==> config.mk <==
export PLATFORM = ihp-sg13g2
export DESIGN_NAME = snn_ctrl
export DESIGN_NICKNAME = d
export VERILOG_FILES = /design/src/rtl/snn_ctrl.sv
export SDC_FILE = /design/constraint.sdc
export NUM_CORES = 1
export LEC_CHECK = 0
export ABC_AREA = 1
export BUFFER_PORTS_ARGS = -buffer_cell sg13g2_buf_1
export CAP_MARGIN = 20
export CORE_MARGIN = 22
export CORE_UTILIZATION = 40
export DETAILED_ROUTE_END_ITERATION = 8
export MAX_ROUTING_LAYER = Metal4
export PLACE_DENSITY = 0.67
export SETUP_SLACK_MARGIN = 0.5
export SYNTH_ARGS = -nofsm -noshare
export SYNTH_HDL_FRONTEND = slang
export SYNTH_SLANG_ARGS = --single-unit
==> constraint.sdc <==
create_clock -name clk -period 1 [get_ports clk]
set_input_delay 0.2 -clock clk [delete_from_list [all_inputs] [get_ports clk]]
set_output_delay 0.2 -clock clk [all_outputs]
set_load 0.02 [all_outputs]
==> src/rtl/snn_ctrl.sv <==
// rtl/snn_ctrl.sv - UART-to-SNN-core sequencer: unpacks a binary image into
// the core input RAM, runs inference and returns the digit as ASCII.
module snn_ctrl #(
  parameter int NUM_PIX = 784,
  parameter int ADDR_W  = 10
) (
  input  logic              clk,
  input  logic              rst_n,
  input  logic              rx_rdy,
  input  logic [7:0]        rx_data,
  input  logic              tx_busy,
  output logic              tx_start,
  output logic [7:0]        tx_data,
  output logic              ram_we,
  output logic [ADDR_W-1:0] ram_addr,
  output logic              ram_wdata,
  output logic              core_start,
  input  logic              core_done,
  input  logic [3:0]        core_digit,
  output logic [7:0]        led
);

  localparam logic [ADDR_W-1:0] LAST_PIX = ADDR_W'(NUM_PIX - 1);

  typedef enum logic [2:0] {RECV, UNPACK, START, WAIT, SEND} state_e;

  state_e              state_q, state_d;
  logic [7:0]          shift_q, shift_d;
  logic [2:0]          bit_cnt_q, bit_cnt_d;
  logic [ADDR_W-1:0]   pix_cnt_q, pix_cnt_d;
  logic [3:0]          digit_q, digit_d;
  logic [7:0]          tx_data_q, tx_data_d;
  logic                ovr_q, ovr_d;

  always_ff @(posedge clk or negedge rst_n) begin
    if (!rst_n) begin
      state_q   <= RECV;
      shift_q   <= '0;
      bit_cnt_q <= '0;
      pix_cnt_q <= '0;
      digit_q   <= '0;
      tx_data_q <= '0;
      ovr_q     <= 1'b0;
    end else begin
      state_q   <= state_d;
      shift_q   <= shift_d;
      bit_cnt_q <= bit_cnt_d;
      pix_cnt_q <= pix_cnt_d;
      digit_q   <= digit_d;
      tx_data_q <= tx_data_d;
      ovr_q     <= ovr_d;
    end
  end

  always_comb begin
    state_d    = state_q;
    shift_d    = shift_q;
    bit_cnt_d  = bit_cnt_q;
    pix_cnt_d  = pix_cnt_q;
    digit_d    = digit_q;
    tx_data_d  = tx_data_q;
    // A byte arriving while busy is dropped; the flag is sticky until reset.
    ovr_d      = ovr_q | (rx_rdy && (state_q != RECV));
    ram_we     = 1'b0;
    core_start = 1'b0;
    tx_start   = 1'b0;

    case (state_q)
      RECV: begin
        if (rx_rdy) begin
          shift_d   = rx_data;
          bit_cnt_d = '0;
          state_d   = UNPACK;
        end
      end
      UNPACK: begin
        ram_we    = 1'b1;
        shift_d   = {1'b0, shift_q[7:1]};
        bit_cnt_d = bit_cnt_q + 3'd1;
        // Saturate on the last pixel so the counter never leaves the image.
        if (pix_cnt_q != LAST_PIX) pix_cnt_d = pix_cnt_q + 1'b1;
        if (bit_cnt_q == 3'd7) begin
          state_d = (pix_cnt_q == LAST_PIX) ? START : RECV;
        end
      end
      START: begin
        core_start = 1'b1;
        pix_cnt_d  = '0;
        state_d    = WAIT;
      end
      WAIT: begin
        if (core_done) begin
          digit_d   = core_digit;
          tx_data_d = (core_digit <= 4'd9) ? (8'h30 + {4'h0, core_digit}) : 8'h3F;
          state_d   = SEND;
        end
      end
      SEND: begin
        if (!tx_busy) begin
          tx_start = 1'b1;
          state_d  = RECV;
        end
      end
      default: state_d = RECV;
    endcase
  end

  assign tx_data   = tx_data_q;
  assign ram_addr  = pix_cnt_q;
  assign ram_wdata = shift_q[0];
  assign led       = {ovr_q, 3'b000, digit_q};

endmodule

==> impl_metrics.csv, run 1 <==
group,metric,value,unit
run_status,outcome,"finished, violations left",
run_status,violations,"negative setup slack",
detailed_routing,vias,1638,
final_layout,stdcell_area,4900,µm²
sta,period_share,108,%
sta,hold_viol_final,0,
final_layout,synthToLayoutAreaGrowth,69.8,%
detailed_routing,drtPass1Iterations,4,
job,cap_violations,0,
power_and_ir_drop,irDropWorstVdd,8.82,mV
yosys,syn_inst,186,
setup_path,path_max_fanout,4,
setup_path,cp_slowest_cell,"dfrbpq_2",
global_routing,grt_pass1_vias,1616,
floorplan,fp.dieW,129,µm
clocking,clock_latency,220,ps
power_and_ir_drop,p_leak,188,nW
sta,relSlewSlack,91.9,%
yosys,syn_area,2880,µm²
placement,hpwlAfterDp,4420,µm
final_layout,drive_above_1_share,50.2,%
clocking,clkSinkCount,33,
global_routing,overflow,0,
final_layout,post-route-util,69.7,%
final_layout,layout_common_cells,"buf_1, buf_8, inv_1, dfrbpq_2, buf_2",
setup_path,path_delay_family,"simple AND/OR/NAND/NOR gates",
sta,fmax,922,MHz
sta,whs,171,ps
clocking,clock-root-buffer,"buf_4",
setup_path,startpoint_type,"register",
detailed_routing,post_drt_wl_per_cell,24.0,µm
floorplan,row_count,22,
yosys,synth_seq_cells,33,
final_layout,diodes,0,
floorplan,io_pins,47,
power_and_ir_drop,power-per-cell-area,1310,nW/µm²
sta,skew,4.33,ps
final_layout,nFillCells,309,
floorplan,coreArea,7030,µm²
sta,tightest_slew,204,ps
sta,setup_violations,10,
setup_path,worstPathArrival,1190,ps
yosys,seq_area_frac_synth,56.1,%
clocking,clockBufferDepth,2,
yosys,synth.distinct_cells,22,
clocking,ctsHoldBuffers,0,
global_routing,antenna_found_initial,0,
yosys,yosysWarnings,1,
floorplan,n_tap_cell,0,
placement,gp_congestion,0.618,
sta,fin_crit,1080,ps
detailed_routing,drtIter0Drc,94,
sta,rsz0062_at_grt,"true",
floorplan,start_util,41.0,%
floorplan,fp.dieH,129,µm
setup_path,worstPathCellList,"inv_2 -> nor3_2 -> buf_1 -> nand3_1 -> nor2b_1 -> nand3_1 -> nand2_1 -> nand2_1 -> nor2b_1",
sta,drv_fanout,0,
clocking,cts_max_level,3,
final_layout,nNetsFinal,315,
sta,layout_setup_ws,-84.8,ps
global_routing,grt_pass1_wl,10200,µm
floorplan,die_area,16600,µm²
setup_path,cp_num_buf_inv,2,
yosys,syn_area_per_cell,15.5,µm²
min_path,worstHoldPathType,"in -> reg",
clocking,cts_tree,"built",
global_routing,grt_usage,8.05,%
global_routing,grt_max_degree,9,
detailed_routing,wl,7260,µm
setup_path,rrSetupSlack,-80,ps
detailed_routing,postRouteAntennaNets,0,
setup_path,max_stage_delay,210,ps
setup_path,endpoint_kind,"register",
clocking,clk_pin_slew_worst_paths,40,ps
placement,port_buffers,41,
clocking,cts-buffers-inserted,9,
detailed_routing,vias_per_cell,5.41,
setup_path,worstSetupPathType,"reg -> reg",
detailed_routing,post-route-drc-count,0,
final_layout,final_common_cell,"buf_1",
setup_path,critPathRequiredTime,1100,ps
placement,postPlaceCellArea,3470,µm²
sta,drv_slew,0,
[per-layer routing]
metal   track usage [%]  up-vias  wire length (µm)
Metal5                -        -                 0
Metal4                0        0               389
Metal3             8.37       64              2800
Metal2             15.7      727              4070
Metal1                -      847                 -
[through the flow]
stage          power, mW  TNS [ps]  cells  worst slack, ps
5_1_grt             6.77     -1610    303             -181
3_5_place_dp        4.27     -10.4    246            -10.4
3_3_place_gp        4.23         0    246             21.2
6_report            6.44      -429    303            -84.8
4_1_cts             6.04     -1.48    293            -1.48
2_1_floorplan       3.84         0    190             26.5
[flip-flops by register name (all words and copies together), names as in the netlist]
name       cells
bit_cnt_q      3
digit_q        4
shift_q        8
state_q        3
tx_data        4
ovr_q          1
ram_addr      10
[power breakdown]
part | internal [mW] | switching [mW]
Clock | 0.350 | 0.329
Combinational | 1.68 | 1.39
Sequential | 2.47 | 0.216
[worst paths after layout]
| check | startpoint | end | cells after the start |
|---|---|---|---|
| min in group asynchronous | rst_n | digit_q[0]$_DFFE_PN0P_ | 1 |
| hold / removal | rx_data[7] | shift_q[7]$_DFFE_PN0P_ | 3 |
| hold reg to reg | shift_q[3]$_DFFE_PN0P_ | shift_q[3]$_DFFE_PN0P_ | 2 |
| max in group asynchronous | rst_n | ram_addr[5]$_DFFE_PN0P_ | 3 |
| setup / recovery | ram_addr[2]$_DFFE_PN0P_ | ram_addr[9]$_DFFE_PN0P_ | 9 |
| setup reg to reg | ram_addr[2]$_DFFE_PN0P_ | ram_addr[9]$_DFFE_PN0P_ | 9 |
[Yosys cell counts (all sizes together)]
cell	instances	area share (%)
dfrbpq	33	56
nor2	25	6.5
inv	24	4.7
nand2	23	6.2
a21oi	16	5.0
nor3	14	5.2
o21ai	14	4.4
buf	11	2.8
nor2b	8	2.5
nand2b	5	1.6
a22oi	4	1.5
nand3	2	0.63
nand4	2	0.76
a21o	1	0.44
mux2	1	0.63
nand3b	1	0.44
nor4	1	0.38
tielo	1	0.25
[worst register-to-register path: stages, from the launching register on]
cell      delay (ps)
dfrbpq_2         210
inv_2             50
nor3_2           140
buf_1            110
nand3_1          110
nor2b_1           90
nand3_1          100
nand2_1           50
nand2_1           50
nor2b_1           50
[area by class of cell]
cell class                      count  area [µm²]  share of cell area [%]
Tie cell                            5        36.3                   0.741
Inverter                           24         178                    3.63
Timing Repair Buffer              108        1600                    32.7
Sequential cell                    33        1650                    33.8
Clock inverter                      7        38.1                   0.778
Multi-Input combinational cell    117        1260                    25.6
Clock buffer                        9         131                    2.67
[timing repair]
item | in CTS | in global routing
setup buffers | 31 | 10
pin swaps | 16 | 15
setup endpoints to repair | 79 | 58
hold endpoints to repair | 0 | 0
gates resized for setup | 115 | 29
[kinds of logic (layout without fill, tap and decap cells)]
family                 after synthesis  in the layout  share of synthesized area, %
multiplexers                         1              1                         0.629
other                                1              5                         0.252
flip-flops                          33             33                          56.1
buffers and inverters               35            148                          7.49
AO/OA/AOI/OAI                       35             35                          11.4
AND/OR/NAND/NOR                     81             81                          24.2
(Power assumes the default switching activity.)
==> run 2, diff against run 1 <==
--- a/config.mk
+++ b/config.mk
@@ -12,7 +12,7 @@
 export CORE_UTILIZATION = 40
 export DETAILED_ROUTE_END_ITERATION = 8
 export MAX_ROUTING_LAYER = Metal4
-export PLACE_DENSITY = 0.67
+export PLACE_DENSITY_LB_ADDON = 0.15
 export SETUP_SLACK_MARGIN = 0.5
 export SYNTH_ARGS = -nofsm -noshare
 export SYNTH_HDL_FRONTEND = slang
==> constraint.sdc (replaced) <==
create_clock -name clk -period 1 [get_ports clk]
set_input_delay 0.2 -clock clk [delete_from_list [all_inputs] [get_ports clk]]
set_output_delay 0.2 -clock clk [all_outputs]
set_load 0.01 [all_outputs]
==> run 2 against run 1 <==
Net effect: the flow still finishes with violations (negative setup slack); maximum frequency increased by 3.1%; first-iteration DRC count decreased by 36%; largest cell class unchanged; highest routed layer unchanged; via count decreased by 8.2%; sequential share of layout area increased by 1.1 points; register-to-register slack improved by 30 ps; largest power group unchanged; global-route usage decreased by 0.27 points.
==> impl_metrics.csv, run 2 (synthesized netlist as in run 1, its figures left out) <==
group,metric,value,unit
floorplan,fp.dieH,129,µm
power_and_ir_drop,irDropWorstVdd,12.6,mV
placement,port_buffers,41,
detailed_routing,wl_metal4,45,µm
setup_path,worstSetupPathType,"reg -> reg",
sta,skew,3.83,ps
floorplan,row_count,22,
final_layout,synthToLayoutAreaGrowth,62.8,%
min_path,hold_depth,3,
floorplan,start_util,41.0,%
sta,period_share,105,%
floorplan,coreArea,7030,µm²
clocking,clock_latency,220,ps
final_layout,nNetsFinal,321,
detailed_routing,vias_per_cell,4.86,
final_layout,diodes,0,
setup_path,path_delay_family,"simple AND/OR/NAND/NOR gates",
setup_path,max_stage_delay,190,ps
clocking,clk_pin_slew_worst_paths,40,ps
clocking,clock-root-buffer,"buf_4",
power_and_ir_drop,pwr-share-seq,43.5,%
setup_path,startpoint_type,"register",
global_routing,antenna_found_initial,0,
placement,postPlaceCellArea,3530,µm²
setup_path,endpoint_kind,"register",
detailed_routing,post-route-drc-count,0,
global_routing,grt_max_degree,9,
final_layout,stdcell_count,309,
final_layout,nFillCells,340,
final_layout,drive_above_1_share,46.3,%
global_routing,overflow,0,
clocking,clkSinkCount,33,
final_layout,final_common_cell,"buf_1",
sta,hold_viol_final,0,
detailed_routing,postRouteAntennaNets,0,
sta,tightest_slew,181,ps
final_layout,layout_common_cells,"buf_1, buf_8, buf_2, inv_1, dfrbpq_1",
detailed_routing,drt-metal2-wl,3680,µm
sta,relSlewSlack,92.8,%
clocking,clockBufferDepth,2,
run_status,outcome,"finished, violations left",
setup_path,path_max_fanout,4,
sta,fmax,951,MHz
placement,hpwlAfterDp,4560,µm
global_routing,grt_pass1_wl,9900,µm
run_status,violations,"negative setup slack",
power_and_ir_drop,cell_internal_pwr,4.31,mW
setup_path,cp_slowest_cell,"dfrbpq_2",
sta,drv_slew,0,
global_routing,grt_usage,7.77,%
detailed_routing,wl,6320,µm
setup_path,worstPathArrival,1160,ps
power_and_ir_drop,pwr-share-clk,11.4,%
final_layout,largest_reg_flops,10,
detailed_routing,vias,1503,
placement,gp_congestion,0.608,
final_layout,stdcell_area,4690,µm²
clocking,cts_tree,"built",
floorplan,die_area,16600,µm²
setup_path,reg2reg_depth,10,
power_and_ir_drop,p_sw,1.72,mW
sta,drv_fanout,0,
sta,rsz0062_at_grt,"true",
detailed_routing,drtIter0Drc,60,
setup_path,critPathRequiredTime,1110,ps
floorplan,n_tap_cell,0,
job,cap_violations,0,
floorplan,io_pins,47,
placement,dpl.cell_count,252,
setup_path,cp.depth,10,
sta,setup_violations,3,
final_layout,seq_area,1640,µm²
sta,layout_setup_ws,-52.0,ps
sta,fin_crit,1050,ps
detailed_routing,top_layer_used,"Metal4",
floorplan,fp.dieW,129,µm
global_routing,grt_pass1_vias,1621,
detailed_routing,post_drt_wl_per_cell,20.4,µm
power_and_ir_drop,p_leak,189,nW
sta,tns,-136,ps
power_and_ir_drop,sw_frac_of_total,28.5,%
setup_path,cp_num_buf_inv,3,
power_and_ir_drop,power-per-cell-area,1280,nW/µm²
power_and_ir_drop,combinationalPowerShare,45.1,%
detailed_routing,drtPass1Iterations,4,
min_path,worstHoldPathType,"in -> reg",
detailed_routing,dr_wl_metal3,2600,µm
clocking,cts-buffers-inserted,9,
clocking,cts_max_level,3,
final_layout,multi_input_area,1260,µm²
setup_path,worstPathCellList,"nand2_2 -> nor3_2 -> buf_1 -> buf_2 -> buf_1 -> a21oi_2 -> nand3_1 -> nand2_1 -> nand2_1 -> nor2b_1",
[run 2: area by class of cell]
type	count	area share (%)
Sequential cell	33	34.9
Timing Repair Buffer	114	30.0
Multi-Input combinational cell	117	26.9
Inverter	24	3.79
Clock buffer	9	2.78
Clock inverter	7	0.812
Tie cell	5	0.773
[run 2: power groups by stage]
| stage | sequential [mW] | clock (mW) | combinational (mW) |
|---|---|---|---|
| floorplan | 2.65 | 0 | 1.05 |
| global placement | 2.60 | 0 | 1.58 |
| detailed placement | 2.60 | 0 | 1.59 |
| CTS | 2.59 | 0.701 | 2.39 |
| global route | 2.65 | 0.764 | 2.96 |
| finish | 2.62 | 0.686 | 2.72 |
[run 2: per-layer routing]
| layer | track usage [%] | up-vias |
|---|---|---|
| Metal1 | - | 866 |
| Metal5 | - | - |
| Metal4 | 0 | 0 |
| Metal2 | 14.0 | 629 |
| Metal3 | 8.95 | 8 |
[run 2: worst paths after layout]
path,from,to,slack (ps)
setup / recovery,ram_addr[0]$_DFFE_PN0P_,ram_addr[9]$_DFFE_PN0P_,-50
setup reg to reg,ram_addr[0]$_DFFE_PN0P_,ram_addr[9]$_DFFE_PN0P_,-50
max in group asynchronous,rst_n,ram_addr[3]$_DFFE_PN0P_,520
hold reg to reg,ovr_q$_DFF_PN0_,ovr_q$_DFF_PN0_,290
min in group asynchronous,rst_n,bit_cnt_q[2]$_DFFE_PN0P_,220
hold / removal,core_digit[0],digit_q[0]$_DFFE_PN0P_,170
[run 2: metrics by stage]
step	util, %	setup WS, ps	hold slack [ps]	power [mW]
3_5_place_dp	50.2	-8.66	278	4.20
2_1_floorplan	-	16.2	261	3.69
5_1_grt	66.8	-111	171	6.37
6_report	66.8	-52.0	170	6.02
4_1_cts	62.7	20.5	162	5.69
3_3_place_gp	50.2	-0.209	276	4.17
[run 2: what timing repair did]
item	4_1_cts	5_1_grt
setup buffers	33	8
pin swaps	13	15
hold buffers	0	0
resized for setup	94	30
endpoints found under the setup margin	66	58
[run 2: worst register-to-register path: stages (launching register included)]
cell	delay [ps]
dfrbpq_2	190
nand2_2	60
nor3_2	160
buf_1	120
buf_2	80
buf_1	80
a21oi_2	80
nand3_1	60
nand2_1	50
nand2_1	40
nor2b_1	30
==> run 3, diff against run 2 <==
--- a/config.mk
+++ b/config.mk
@@ -8,8 +8,10 @@
 export ABC_AREA = 1
 export BUFFER_PORTS_ARGS = -buffer_cell sg13g2_buf_1
 export CAP_MARGIN = 20
+export CELL_PAD_IN_SITES_DETAIL_PLACEMENT = 2
+export CELL_PAD_IN_SITES_GLOBAL_PLACEMENT = 2
 export CORE_MARGIN = 22
-export CORE_UTILIZATION = 40
+export CORE_UTILIZATION = 30
 export DETAILED_ROUTE_END_ITERATION = 8
 export MAX_ROUTING_LAYER = Metal4
 export PLACE_DENSITY_LB_ADDON = 0.15
==> constraint.sdc (replaced) <==
create_clock -name clk -period 1 [get_ports clk]
set_input_delay 0.05 -clock clk [delete_from_list [all_inputs] [get_ports clk]]
set_output_delay 0.05 -clock clk [all_outputs]
set_load 0.01 [all_outputs]
==> run 3 against run 2 <==
Net effect: the flow still finishes with violations (negative setup slack); via count increased by 18%; core utilization decreased by 13 points; cell count rose by 3.6%; global-route usage is 0.46 points lower; setup slack worse by 77 ps; count of clock-buffer cells in the layout is the same; clock skew increased by 4.1 ps; clock power is 3.9% higher; sequential cell count did not move; die area increased by 21%; highest routed layer unchanged.
==> impl_metrics.csv, run 3 (synthesized netlist as in run 1, its figures left out) <==
group,metric,value,unit
floorplan,start_util,31.2,%
setup_path,cp_num_buf_inv,2,
global_routing,use_metal2,14.3,%
setup_path,worstSetupPathType,"reg -> reg",
setup_path,reg2reg_depth,9,
sta,rsz0062_at_grt,"true",
clocking,clkSinkCount,33,
clocking,cts_max_level,3,
placement,port_buffers,41,
global_routing,use_metal3,7.55,%
sta,hold_viol_final,0,
detailed_routing,drtPass1Iterations,4,
setup_path,endpoint_kind,"register",
final_layout,synthToLayoutAreaGrowth,72.9,%
clocking,clockBufferDepth,2,
detailed_routing,post-route-drc-count,0,
placement,postPlaceCellArea,3460,µm²
setup_path,reg2reg_to,"ram_addr[6]$_DFFE_PN0P_",
sta,tightest_slew,215,ps
sta,setup_violations,18,
setup_path,r2r-start,"ram_addr[0]$_DFFE_PN0P_",
global_routing,grt_pass1_wl,11600,µm
global_routing,grt_pass1_vias,1795,
setup_path,cp_slowest_cell,"dfrbpq_2",
detailed_routing,wl,9590,µm
power_and_ir_drop,p_leak,311,nW
sta,drv_slew,0,
placement,gp_congestion,0.633,
setup_path,crit_top_cell,"nand2_2",
setup_path,path_max_fanout,8,
detailed_routing,dr_wl_metal3,3590,µm
final_layout,seq_area,1640,µm²
detailed_routing,drtIter0Drc,104,
floorplan,n_tap_cell,0,
detailed_routing,postRouteAntennaNets,0,
sta,fin_crit,1130,ps
global_routing,use_metal4,0,%
setup_path,worstPathArrival,1240,ps
detailed_routing,drt-metal2-wl,5930,µm
global_routing,overflow,0,
global_routing,busiest_layer,"Metal2",
final_layout,multi_input_area,1270,µm²
setup_path,startpoint_type,"register",
detailed_routing,vias,1769,
sta,period_share,113,%
clocking,cts_tree,"built",
final_layout,final_common_cell,"buf_1",
clocking,clock_latency,230,ps
final_layout,stdcell_area,4980,µm²
detailed_routing,post_drt_wl_per_cell,30.0,µm
min_path,worstHoldPathType,"in -> reg",
final_layout,largest_reg_flops,10,
final_layout,layout_common_cells,"buf_1, buf_8, buf_2, inv_1, dfrbpq_1",
power_and_ir_drop,power-per-cell-area,1380,nW/µm²
setup_path,critPathRequiredTime,1120,ps
sta,whs,16.0,ps
final_layout,nNetsFinal,332,
setup_path,path_delay_family,"simple AND/OR/NAND/NOR gates",
sta,fmax,886,MHz
detailed_routing,wl_metal4,75,µm
floorplan,coreArea,9250,µm²
setup_path,worstPathCellList,"nand2_2 -> nor3_2 -> buf_2 -> nand2_2 -> nand2_2 -> buf_8 -> nor2_1 -> nor2_1 -> nor3_1",
final_layout,nFillCells,564,
placement,pre_cts_slack,-27.9,ps
run_status,outcome,"finished, violations left",
global_routing,grt_max_degree,9,
min_path,min_to,"digit_q[0]$_DFFE_PN0P_",
final_layout,diodes,0,
global_routing,grt_usage,7.31,%
final_layout,drive_above_1_share,47.2,%
sta,tns,-931,ps
floorplan,row_count,25,
setup_path,rrSetupSlack,-130,ps
sta,skew,7.94,ps
global_routing,antenna_found_initial,0,
detailed_routing,vias_per_cell,5.53,
sta,layout_setup_ws,-129,ps
min_path,hp-start,"core_digit[0]",
placement,hpwlAfterDp,5330,µm
final_layout,post-route-util,53.9,%
job,cap_violations,0,
power_and_ir_drop,irDropWorstVdd,21.6,mV
floorplan,die_area,20200,µm²
sta,relSlewSlack,91.4,%
sta,drv_fanout,0,
clocking,clk_pin_slew_worst_paths,40,ps
run_status,violations,"negative setup slack",
floorplan,fp.dieH,142,µm
clocking,clock-root-buffer,"buf_4",
setup_path,max_stage_delay,200,ps
min_path,hold_depth,3,
floorplan,io_pins,47,
clocking,cts-buffers-inserted,9,
floorplan,fp.dieW,142,µm
-- run 3: layout make-up --
type	count	share of cell area (%)
clock buffer	9	2.62
clock inverter	7	0.764
inverter	24	3.46
multi-input combinational	117	25.4
sequential	33	33.0
tie	5	0.728
timing repair buffer	125	34.0
-- run 3: per-stage QoR --
step | cells | power (mW)
2_1_floorplan | 190 | 3.69
3_3_place_gp | 244 | 4.10
3_5_place_dp | 244 | 4.18
4_1_cts | 296 | 5.71
5_1_grt | 320 | 7.19
6_report | 320 | 6.88
-- run 3: how the worst max path moves through the flow --
stage | startpoint | to | cells past startpoint
5_1_grt | ram_addr[0]$_DFFE_PN0P_ | ram_addr[9]$_DFFE_PN0P_ | 8
6_report | ram_addr[0]$_DFFE_PN0P_ | ram_addr[6]$_DFFE_PN0P_ | 9
3_3_place_gp | state_q[1]$_DFFE_PN0P_ | ram_addr[3]$_DFFE_PN0P_ | 7
3_5_place_dp | state_q[1]$_DFFE_PN0P_ | ram_addr[3]$_DFFE_PN0P_ | 7
4_1_cts | state_q[1]$_DFFE_PN0P_ | ram_addr[3]$_DFFE_PN0P_ | 8
2_1_floorplan | ram_addr[0]$_DFFE_PN0P_ | ram_addr[9]$_DFFE_PN0P_ | 6
-- run 3: where the power goes --
part           internal, mW  switching, mW
Clock                 0.351          0.362
Sequential             2.45          0.200
Combinational          1.98           1.54
-- run 3: repair_timing --
item | 4_1_cts | 5_1_grt
resized for setup | 75 | 67
pin swaps | 15 | 18
hold buffers | 0 | 0
setup endpoints to repair | 58 | 65
setup buffers | 36 | 24
-- run 3: worst reg2reg max path, stage by stage, from the launching register on --
cell and delay, ps:
dfrbpq_2 200, nand2_2 70, nor3_2 170, buf_2 130
nand2_2 70, nand2_2 50, buf_8 90, nor2_1 70
nor2_1 110, nor3_1 60
-- run 3: per-layer routing --
layer   vias up  share of wire, %
Metal5        -                 0
Metal4        0              0.78
Metal3       17                37
Metal2      869                62
Metal1      883                 -
